$ cat src/rtl/alu_instr_seq_if.sv
// Host / instruction-unit signal bundle for alu_instr_seq.
// master = host + instruction unit side, slave = the sequencer itself.
interface alu_instr_seq_if #(
  parameter int INSTR_W = 32,
  parameter int DEPTH   = 16
);
  localparam int CNT_W = $clog2(DEPTH + 1);

  logic               prog_we;
  logic [INSTR_W-1:0] prog_wdata;
  logic               prog_full;
  logic               prog_empty;
  logic [CNT_W-1:0]   prog_count;
  logic               run;
  logic               clear;
  logic [INSTR_W-1:0] instr;
  logic               done;
  logic [15:0]        result;
  logic               busy;
  logic               res_valid;
  logic               res_ready;
  logic [15:0]        res_data;
  logic [15:0]        retired;
  logic               overflow;
  logic               err;

  modport master (
    output prog_we, prog_wdata, run, clear, done, result, res_ready,
    input  prog_full, prog_empty, prog_count, instr, busy,
           res_valid, res_data, retired, overflow, err
  );

  modport slave (
    input  prog_we, prog_wdata, run, clear, done, result, res_ready,
    output prog_full, prog_empty, prog_count, instr, busy,
           res_valid, res_data, retired, overflow, err
  );
endinterface

$ cat src/rtl/alu_instr_seq.sv
// Instruction sequencer: program FIFO -> instr/done issue FSM -> valid/ready result port.
// Optional watchdog + ERR state built when SEQ_TIMEOUT_EN is defined.
module alu_instr_seq #(
  parameter int                 INSTR_W  = 32,
  parameter int                 DEPTH    = 16,
  parameter logic [INSTR_W-1:0] NOP_WORD = '0,
  parameter int                 TIMEOUT  = 255
) (
  input  logic           clk,
  input  logic           reset,
  alu_instr_seq_if.slave bus
);
  localparam int AW = (DEPTH > 1) ? $clog2(DEPTH) : 1;
  localparam int CW = $clog2(DEPTH + 1);

`ifdef SEQ_TIMEOUT_EN
  typedef enum logic [2:0] {
    S_IDLE = 3'd0, S_ISSUE = 3'd1, S_WAIT = 3'd2, S_RETIRE = 3'd3, S_ERR = 3'd4
  } state_t;
  localparam int WD_W = $clog2(TIMEOUT + 1);
  logic [WD_W-1:0] wd_reg;
`else
  typedef enum logic [1:0] {
    S_IDLE = 2'd0, S_ISSUE = 2'd1, S_WAIT = 2'd2, S_RETIRE = 2'd3
  } state_t;
  logic unused_timeout;
  assign unused_timeout = (TIMEOUT == 0);
`endif

  logic [INSTR_W-1:0] mem [DEPTH];
  logic [AW-1:0]      wr_ptr_reg, rd_ptr_reg;
  logic [CW-1:0]      count_reg;
  state_t             state_reg, state_next;
  logic [INSTR_W-1:0] instr_reg;
  logic [15:0]        cap_reg, res_data_reg, retired_reg;
  logic               pending_reg, res_valid_reg, overflow_reg;
  logic               full, empty, push, pop, slot_free;
  logic               complete, load_now, load_cap;

  assign full      = (count_reg == CW'(DEPTH));
  assign empty     = (count_reg == '0);
  assign push      = bus.prog_we && !bus.clear && !full;
  assign slot_free = !res_valid_reg || bus.res_ready;
  assign load_now  = complete && slot_free;

  always_comb begin
    state_next = state_reg;
    pop        = 1'b0;
    complete   = 1'b0;
    load_cap   = 1'b0;
    case (state_reg)
      S_IDLE: begin
        if (!bus.clear && bus.run && !empty) begin
          pop        = 1'b1;
          state_next = S_ISSUE;
        end
      end
      S_ISSUE, S_WAIT: begin
        if (bus.done) begin
          complete   = 1'b1;
          state_next = S_RETIRE;
        end
`ifdef SEQ_TIMEOUT_EN
        else if (wd_reg == WD_W'(TIMEOUT)) state_next = S_ERR;
`endif
        else state_next = S_WAIT;
      end
      S_RETIRE: begin
        // Result may already have gone straight to the slot on done; otherwise wait for room.
        if (!pending_reg) begin
          state_next = S_IDLE;
        end else if (slot_free) begin
          load_cap   = 1'b1;
          state_next = S_IDLE;
        end
      end
`ifdef SEQ_TIMEOUT_EN
      S_ERR: if (bus.clear) state_next = S_IDLE;
`endif
      default: state_next = S_IDLE;
    endcase
  end

  always_ff @(posedge clk) begin
    if (push) mem[wr_ptr_reg] <= bus.prog_wdata;
  end

  always_ff @(posedge clk) begin
    if (reset) begin
      state_reg     <= S_IDLE;
      wr_ptr_reg    <= '0;
      rd_ptr_reg    <= '0;
      count_reg     <= '0;
      instr_reg     <= NOP_WORD;
      cap_reg       <= '0;
      pending_reg   <= 1'b0;
      res_data_reg  <= '0;
      res_valid_reg <= 1'b0;
      retired_reg   <= '0;
      overflow_reg  <= 1'b0;
    end else begin
      state_reg <= state_next;

      if (bus.clear) begin
        wr_ptr_reg <= '0;
        rd_ptr_reg <= '0;
        count_reg  <= '0;
      end else begin
        if (push) wr_ptr_reg <= wr_ptr_reg + 1'b1;
        if (pop)  rd_ptr_reg <= rd_ptr_reg + 1'b1;
        count_reg <= count_reg + CW'(push) - CW'(pop);
      end

      if (pop)
        instr_reg <= mem[rd_ptr_reg];
      else if (state_next != S_ISSUE && state_next != S_WAIT)
        instr_reg <= NOP_WORD;

      if (complete) begin
        cap_reg     <= bus.result;
        pending_reg <= !slot_free;
      end else if (load_cap) begin
        pending_reg <= 1'b0;
      end

      if (load_now || load_cap) begin
        res_data_reg  <= load_now ? bus.result : cap_reg;
        res_valid_reg <= 1'b1;
        retired_reg   <= retired_reg + 16'd1;
      end else if (bus.res_ready) begin
        res_valid_reg <= 1'b0;
      end

      if (bus.clear)
        overflow_reg <= 1'b0;
      else if (bus.prog_we && full)
        overflow_reg <= 1'b1;
    end
  end

`ifdef SEQ_TIMEOUT_EN
  // Counts cycles spent in ISSUE+WAIT for the current instruction.
  always_ff @(posedge clk) begin
    if (reset || pop)
      wd_reg <= '0;
    else if (state_reg == S_ISSUE || state_reg == S_WAIT)
      wd_reg <= wd_reg + 1'b1;
  end
  assign bus.err = (state_reg == S_ERR);
`else
  assign bus.err = 1'b0;
`endif

  assign bus.prog_full  = full;
  assign bus.prog_empty = empty;
  assign bus.prog_count = count_reg;
  assign bus.instr      = instr_reg;
  assign bus.busy       = (state_reg == S_ISSUE) || (state_reg == S_WAIT) ||
                          (state_reg == S_RETIRE);
  assign bus.res_valid  = res_valid_reg;
  assign bus.res_data   = res_data_reg;
  assign bus.retired    = retired_reg;
  assign bus.overflow   = overflow_reg;
endmodule

$ cat src/flat_wrapper.sv
// flat-port wrapper written by rule: the top's interface ports become plain ports
module alu_instr_seq_flat 
#(
  parameter int                 INSTR_W  = 32,
  parameter int                 DEPTH    = 16,
  parameter logic [INSTR_W-1:0] NOP_WORD = '0,
  parameter int                 TIMEOUT  = 255
)
  (clk, reset, bus_prog_we, bus_prog_wdata, bus_run, bus_clear, bus_done, bus_result, bus_res_ready, bus_prog_full, bus_prog_empty, bus_prog_count, bus_instr, bus_busy, bus_res_valid, bus_res_data, bus_retired, bus_overflow, bus_err);
  alu_instr_seq_if #(.INSTR_W(INSTR_W), .DEPTH(DEPTH)) bus_i ();
  input  logic clk;
  input  logic reset;
  input wire logic [$bits(bus_i.prog_we)-1:0] bus_prog_we;
  input wire logic [$bits(bus_i.prog_wdata)-1:0] bus_prog_wdata;
  input wire logic [$bits(bus_i.run)-1:0] bus_run;
  input wire logic [$bits(bus_i.clear)-1:0] bus_clear;
  input wire logic [$bits(bus_i.done)-1:0] bus_done;
  input wire logic [$bits(bus_i.result)-1:0] bus_result;
  input wire logic [$bits(bus_i.res_ready)-1:0] bus_res_ready;
  output wire logic [$bits(bus_i.prog_full)-1:0] bus_prog_full;
  output wire logic [$bits(bus_i.prog_empty)-1:0] bus_prog_empty;
  output wire logic [$bits(bus_i.prog_count)-1:0] bus_prog_count;
  output wire logic [$bits(bus_i.instr)-1:0] bus_instr;
  output wire logic [$bits(bus_i.busy)-1:0] bus_busy;
  output wire logic [$bits(bus_i.res_valid)-1:0] bus_res_valid;
  output wire logic [$bits(bus_i.res_data)-1:0] bus_res_data;
  output wire logic [$bits(bus_i.retired)-1:0] bus_retired;
  output wire logic [$bits(bus_i.overflow)-1:0] bus_overflow;
  output wire logic [$bits(bus_i.err)-1:0] bus_err;
  assign bus_i.prog_we = bus_prog_we;
  assign bus_i.prog_wdata = bus_prog_wdata;
  assign bus_i.run = bus_run;
  assign bus_i.clear = bus_clear;
  assign bus_i.done = bus_done;
  assign bus_i.result = bus_result;
  assign bus_i.res_ready = bus_res_ready;
  assign bus_prog_full = bus_i.prog_full;
  assign bus_prog_empty = bus_i.prog_empty;
  assign bus_prog_count = bus_i.prog_count;
  assign bus_instr = bus_i.instr;
  assign bus_busy = bus_i.busy;
  assign bus_res_valid = bus_i.res_valid;
  assign bus_res_data = bus_i.res_data;
  assign bus_retired = bus_i.retired;
  assign bus_overflow = bus_i.overflow;
  assign bus_err = bus_i.err;
  alu_instr_seq #(.INSTR_W(INSTR_W), .DEPTH(DEPTH), .NOP_WORD(NOP_WORD), .TIMEOUT(TIMEOUT)) u_core (.clk(clk), .reset(reset), .bus(bus_i));
endmodule
$ cat config.mk
export PLATFORM = asap7
export DESIGN_NAME = alu_instr_seq_flat
export DESIGN_NICKNAME = d
export VERILOG_FILES = /design/src/rtl/alu_instr_seq_if.sv /design/src/rtl/alu_instr_seq.sv /design/src/flat_wrapper.sv
export SDC_FILE = /design/constraint.sdc
export NUM_CORES = 1
export LEC_CHECK = 0
export BUFFER_PORTS_ARGS = -buffer_cell BUFx4_ASAP7_75t_R
export CORE_AREA = 2 2 22.7 33.2
export CORNER = TC
export DETAILED_ROUTE_END_ITERATION = 10
export DIE_AREA = 0 0 24.7 35.2
export PLACE_DENSITY = 0.85
export SYNTH_ARGS = -nofsm -noshare
export SYNTH_HDL_FRONTEND = slang
export SYNTH_SLANG_ARGS = --single-unit
$ cat constraint.sdc
# times in ps, capacitances in fF
create_clock -name clk -period 420 [get_ports clk]
set_input_delay 42 -clock clk [delete_from_list [all_inputs] [get_ports clk]]
set_output_delay 42 -clock clk [all_outputs]
set_load 5 [all_outputs]
==> reports/results.txt <==
Vias/cell: 7.910
Clock skew: 12.63 ps
VDD IR-drop max: 4.156 mV
Initial Util: 62.15%
Post-Route WL: 7996 um
Resize count post-CTS: 0
Leakage: 409.0 nW
Max incr delay on CP: 77 ps
CTS tree: built
Yosys Warn Count: 1
Comb power frac: 11.1%
Routability cong.: 0.5646
HP Class: input port to flip-flop
Syn-to-layout area delta: 6.665%
Crit. End Element: flip-flop
CTS buffer count: 29
NumNets Final: 3,102
Arr. time, crit path: 480 ps
Die ar.: 869.4 um^2
Largest net degree at the start of global routing: 105
CP Launch Type: flip-flop
Ant diodes: 0
Max Freq: 2625 MHz
CP required: 519 ps
Ys flop type: DFFHQNx1
#FFs+latches synth: 614
Setup TNS: 0 ps
Crit-path leading delay family: simple AND/OR/NAND/NOR gates
Asr flop ratio synth: 0%
Register area share after synthesis: 45.37%
Clock power share: 32.9%
Largest cells by area after synthesis: DFFHQNx1 (45%), NAND2x1 (15%), OA21x2 (7.1%)
Buf/Inv on CP: 1
Max reg flops: 512
Ratio of cells with drive above 1 in the final layout: 27.89%
Iter 0 DRT Violations: 665
Drt pass-1 iters: 5
Avg WL per Cell: 2.427 um
Switching Share: 23.67%
Num ports: 130
NetSw: 0.8358 mW
Slew @ Worst Pin: 286.4 ps
# rows: 114
Largest area contributor in the netlist: DFFHQNx1
CTS Sinks: 614
Vias: 26.06k
Reg clk slew, reported paths: 20 ps
RSZ-0062 raised after global routing: false
Hold Fails Final Rpt: 0
Crit Path Max Fanout: 8
Post-Syn Instances: 2,976
Clk Latency, worst-skew pair: 104 ps
Post-synth top cells: NAND2x1 (690), DFFHQNx1 (614), AO21x1 (309), NOR2x1 (304), OA21x2 (274)
Critical-path top delay cell: DFFHQNx1
P per Cell Area: 8387 mW/mm^2
Syn Std Cell Area: 394.6 um^2
CTS root buf: BUFx8
Count leader, synth: NAND2x1
Dpl ws: 37.73 ps
Period minus WS final: 380.9 ps
Global Route Usage Sum: 10.72%
Gr ovfl total: 0
Final setup viols: 0
Clock Path Buffers: 3
Hpwl dp: 4506 um
WS Path Type: flip-flop to flip-flop
Post-route ant nets: 0
Part of the cycle the worst path needs: 90.69%
DRC Markers: 0
IO buf count: 128
Synth cell types: 35
Syn avg cell area: 0.1326 um^2
Synth top area share: 45.37%
Number of global-route vias before repair: 24.31k
H-Tree Depth: 1
Relative slew slack: 10.49%
First-pass GRT wire length: 12,490 um
Core area: 634.9 um^2
Flop pwr share: 56.0%
Horiz. Die Dim: 24.70 um
Crit path cell chain: AND5x2 -> OR4x1 -> BUFx3 -> OR2x2 -> FAx1 -> AND4x1 -> AO21x1 -> XNOR2x2 -> AND2x2
Power Internal: 2.694 mW
Setup ws final: 39.11 ps
Die height: 35.20 um
Status: finished, final reports clean
Fin. max-slew vios: 0
Synthesized net count: 3,032
MaxCap Viol Count: 0
Fill cells: 2,988
[metrics by stage]
stage	power, mW	instance area [um^2]	util, %	cells	hold WS [ps]
after floorplan	2.350	394.6	-	2976	50.20
after detailed placement	2.407	399.4	62.91	3118	62.40
after CTS	3.536	420.8	66.27	3292	0.1494
after global routing	3.600	420.9	66.30	3294	0.2067
after global placement	2.400	399.4	62.91	3118	60.60
final	3.531	420.9	66.30	3294	3.511
[layer usage]
layer	track usage [%]	vias up	routed length, um
M1	-	10040	-
M2	23.61	14330	2767
M3	24.19	1557	4176
M4	2.413	123	936
M5	1.293	2	112
M6	0	0	3
M7	0	-	0
[logic make-up (layout without fill, tap and decap cells)]
| group | count (synthesis) | after routing | share of synthesized area, % |
|---|---|---|---|
| buffers and inverters | 414 | 504 | 7.057 |
| adder cells (fa/ha/maj) | 1 | 1 | 0.05172 |
| XOR/XNOR | 20 | 20 | 0.8128 |
| AO/OA/AOI/OAI | 810 | 810 | 21.65 |
| other | 1 | 1 | 0.01108 |
| flip-flops | 614 | 614 | 45.37 |
| AND/OR/NAND/NOR | 1116 | 1116 | 25.05 |
[worst register-to-register path: stages, from the launching register on]
cell and delay (ps):
DFFHQNx1 77, AND5x2 46, OR4x1 43, BUFx3 31, OR2x2 29, FAx1 43, AND4x1 38, AO21x1 18
XNOR2x2 35, AND2x2 19
[power by group through the flow]
stage / logic (mW) / registers, mW / clock network, mW
6_report: 0.391 / 1.98 / 1.16
5_1_grt: 0.410 / 1.98 / 1.21
4_1_cts: 0.389 / 1.98 / 1.17
3_5_place_dp: 0.366 / 2.04 / 0
3_3_place_gp: 0.360 / 2.04 / 0
2_1_floorplan: 0.318 / 2.03 / 0
[placed cells by master, fill, tap and decap left out, types with 14 or more instances in the layout]
master,n
OR4x1,14
OA211x2,81
INVx1,150
BUFx2,131
AO33x2,95
BUFx4,128
DFFHQNx1,613
OR3x1,46
OA21x2,274
AO221x1,32
AND2x2,24
AO21x1,309
BUFx16f,26
NAND2x1,690
NOR2x1,304
XNOR2x2,17
BUFx3,22
AND3x1,19
BUFx6f,20
[cell type report]
type / count / area (um^2) / share of cell area [%]
multi-input cells: 1947 / 187.7 / 44.59
flip-flops and latches: 614 / 179.1 / 42.54
repair buffers: 302 / 28.45 / 6.758
clock buffers: 45 / 11.55 / 2.743
inverters: 151 / 6.648 / 1.579
well taps: 228 / 6.648 / 1.579
clock inverters: 6 / 0.8311 / 0.1974
tie cells: 1 / 0.04374 / 0.01039
[repair_timing]
item                      4_1_cts  5_1_grt
hold buffers                  123        2
setup buffers                   0        0
hold endpoints to repair      551       14
[path summary, 6_finish.rpt]
kind / to / startpoint / cells after the start / slack, ps
setup / recovery: u_core.bus.prog_count[4]$_SDFF_PP0_ / u_core.bus.prog_count[2]$_SDFF_PP0_ / 9 / 39
hold / removal: u_core.bus.prog_count[1]$_SDFF_PP0_ / bus_clear / 5 / 4
setup reg to reg: u_core.bus.prog_count[4]$_SDFF_PP0_ / u_core.bus.prog_count[2]$_SDFF_PP0_ / 9 / 39
hold reg to reg: u_core.cap_reg[6]$_SDFFE_PP0P_ / u_core.cap_reg[6]$_SDFFE_PP0P_ / 1 / 64
Power figures use the tool's default switching activity.
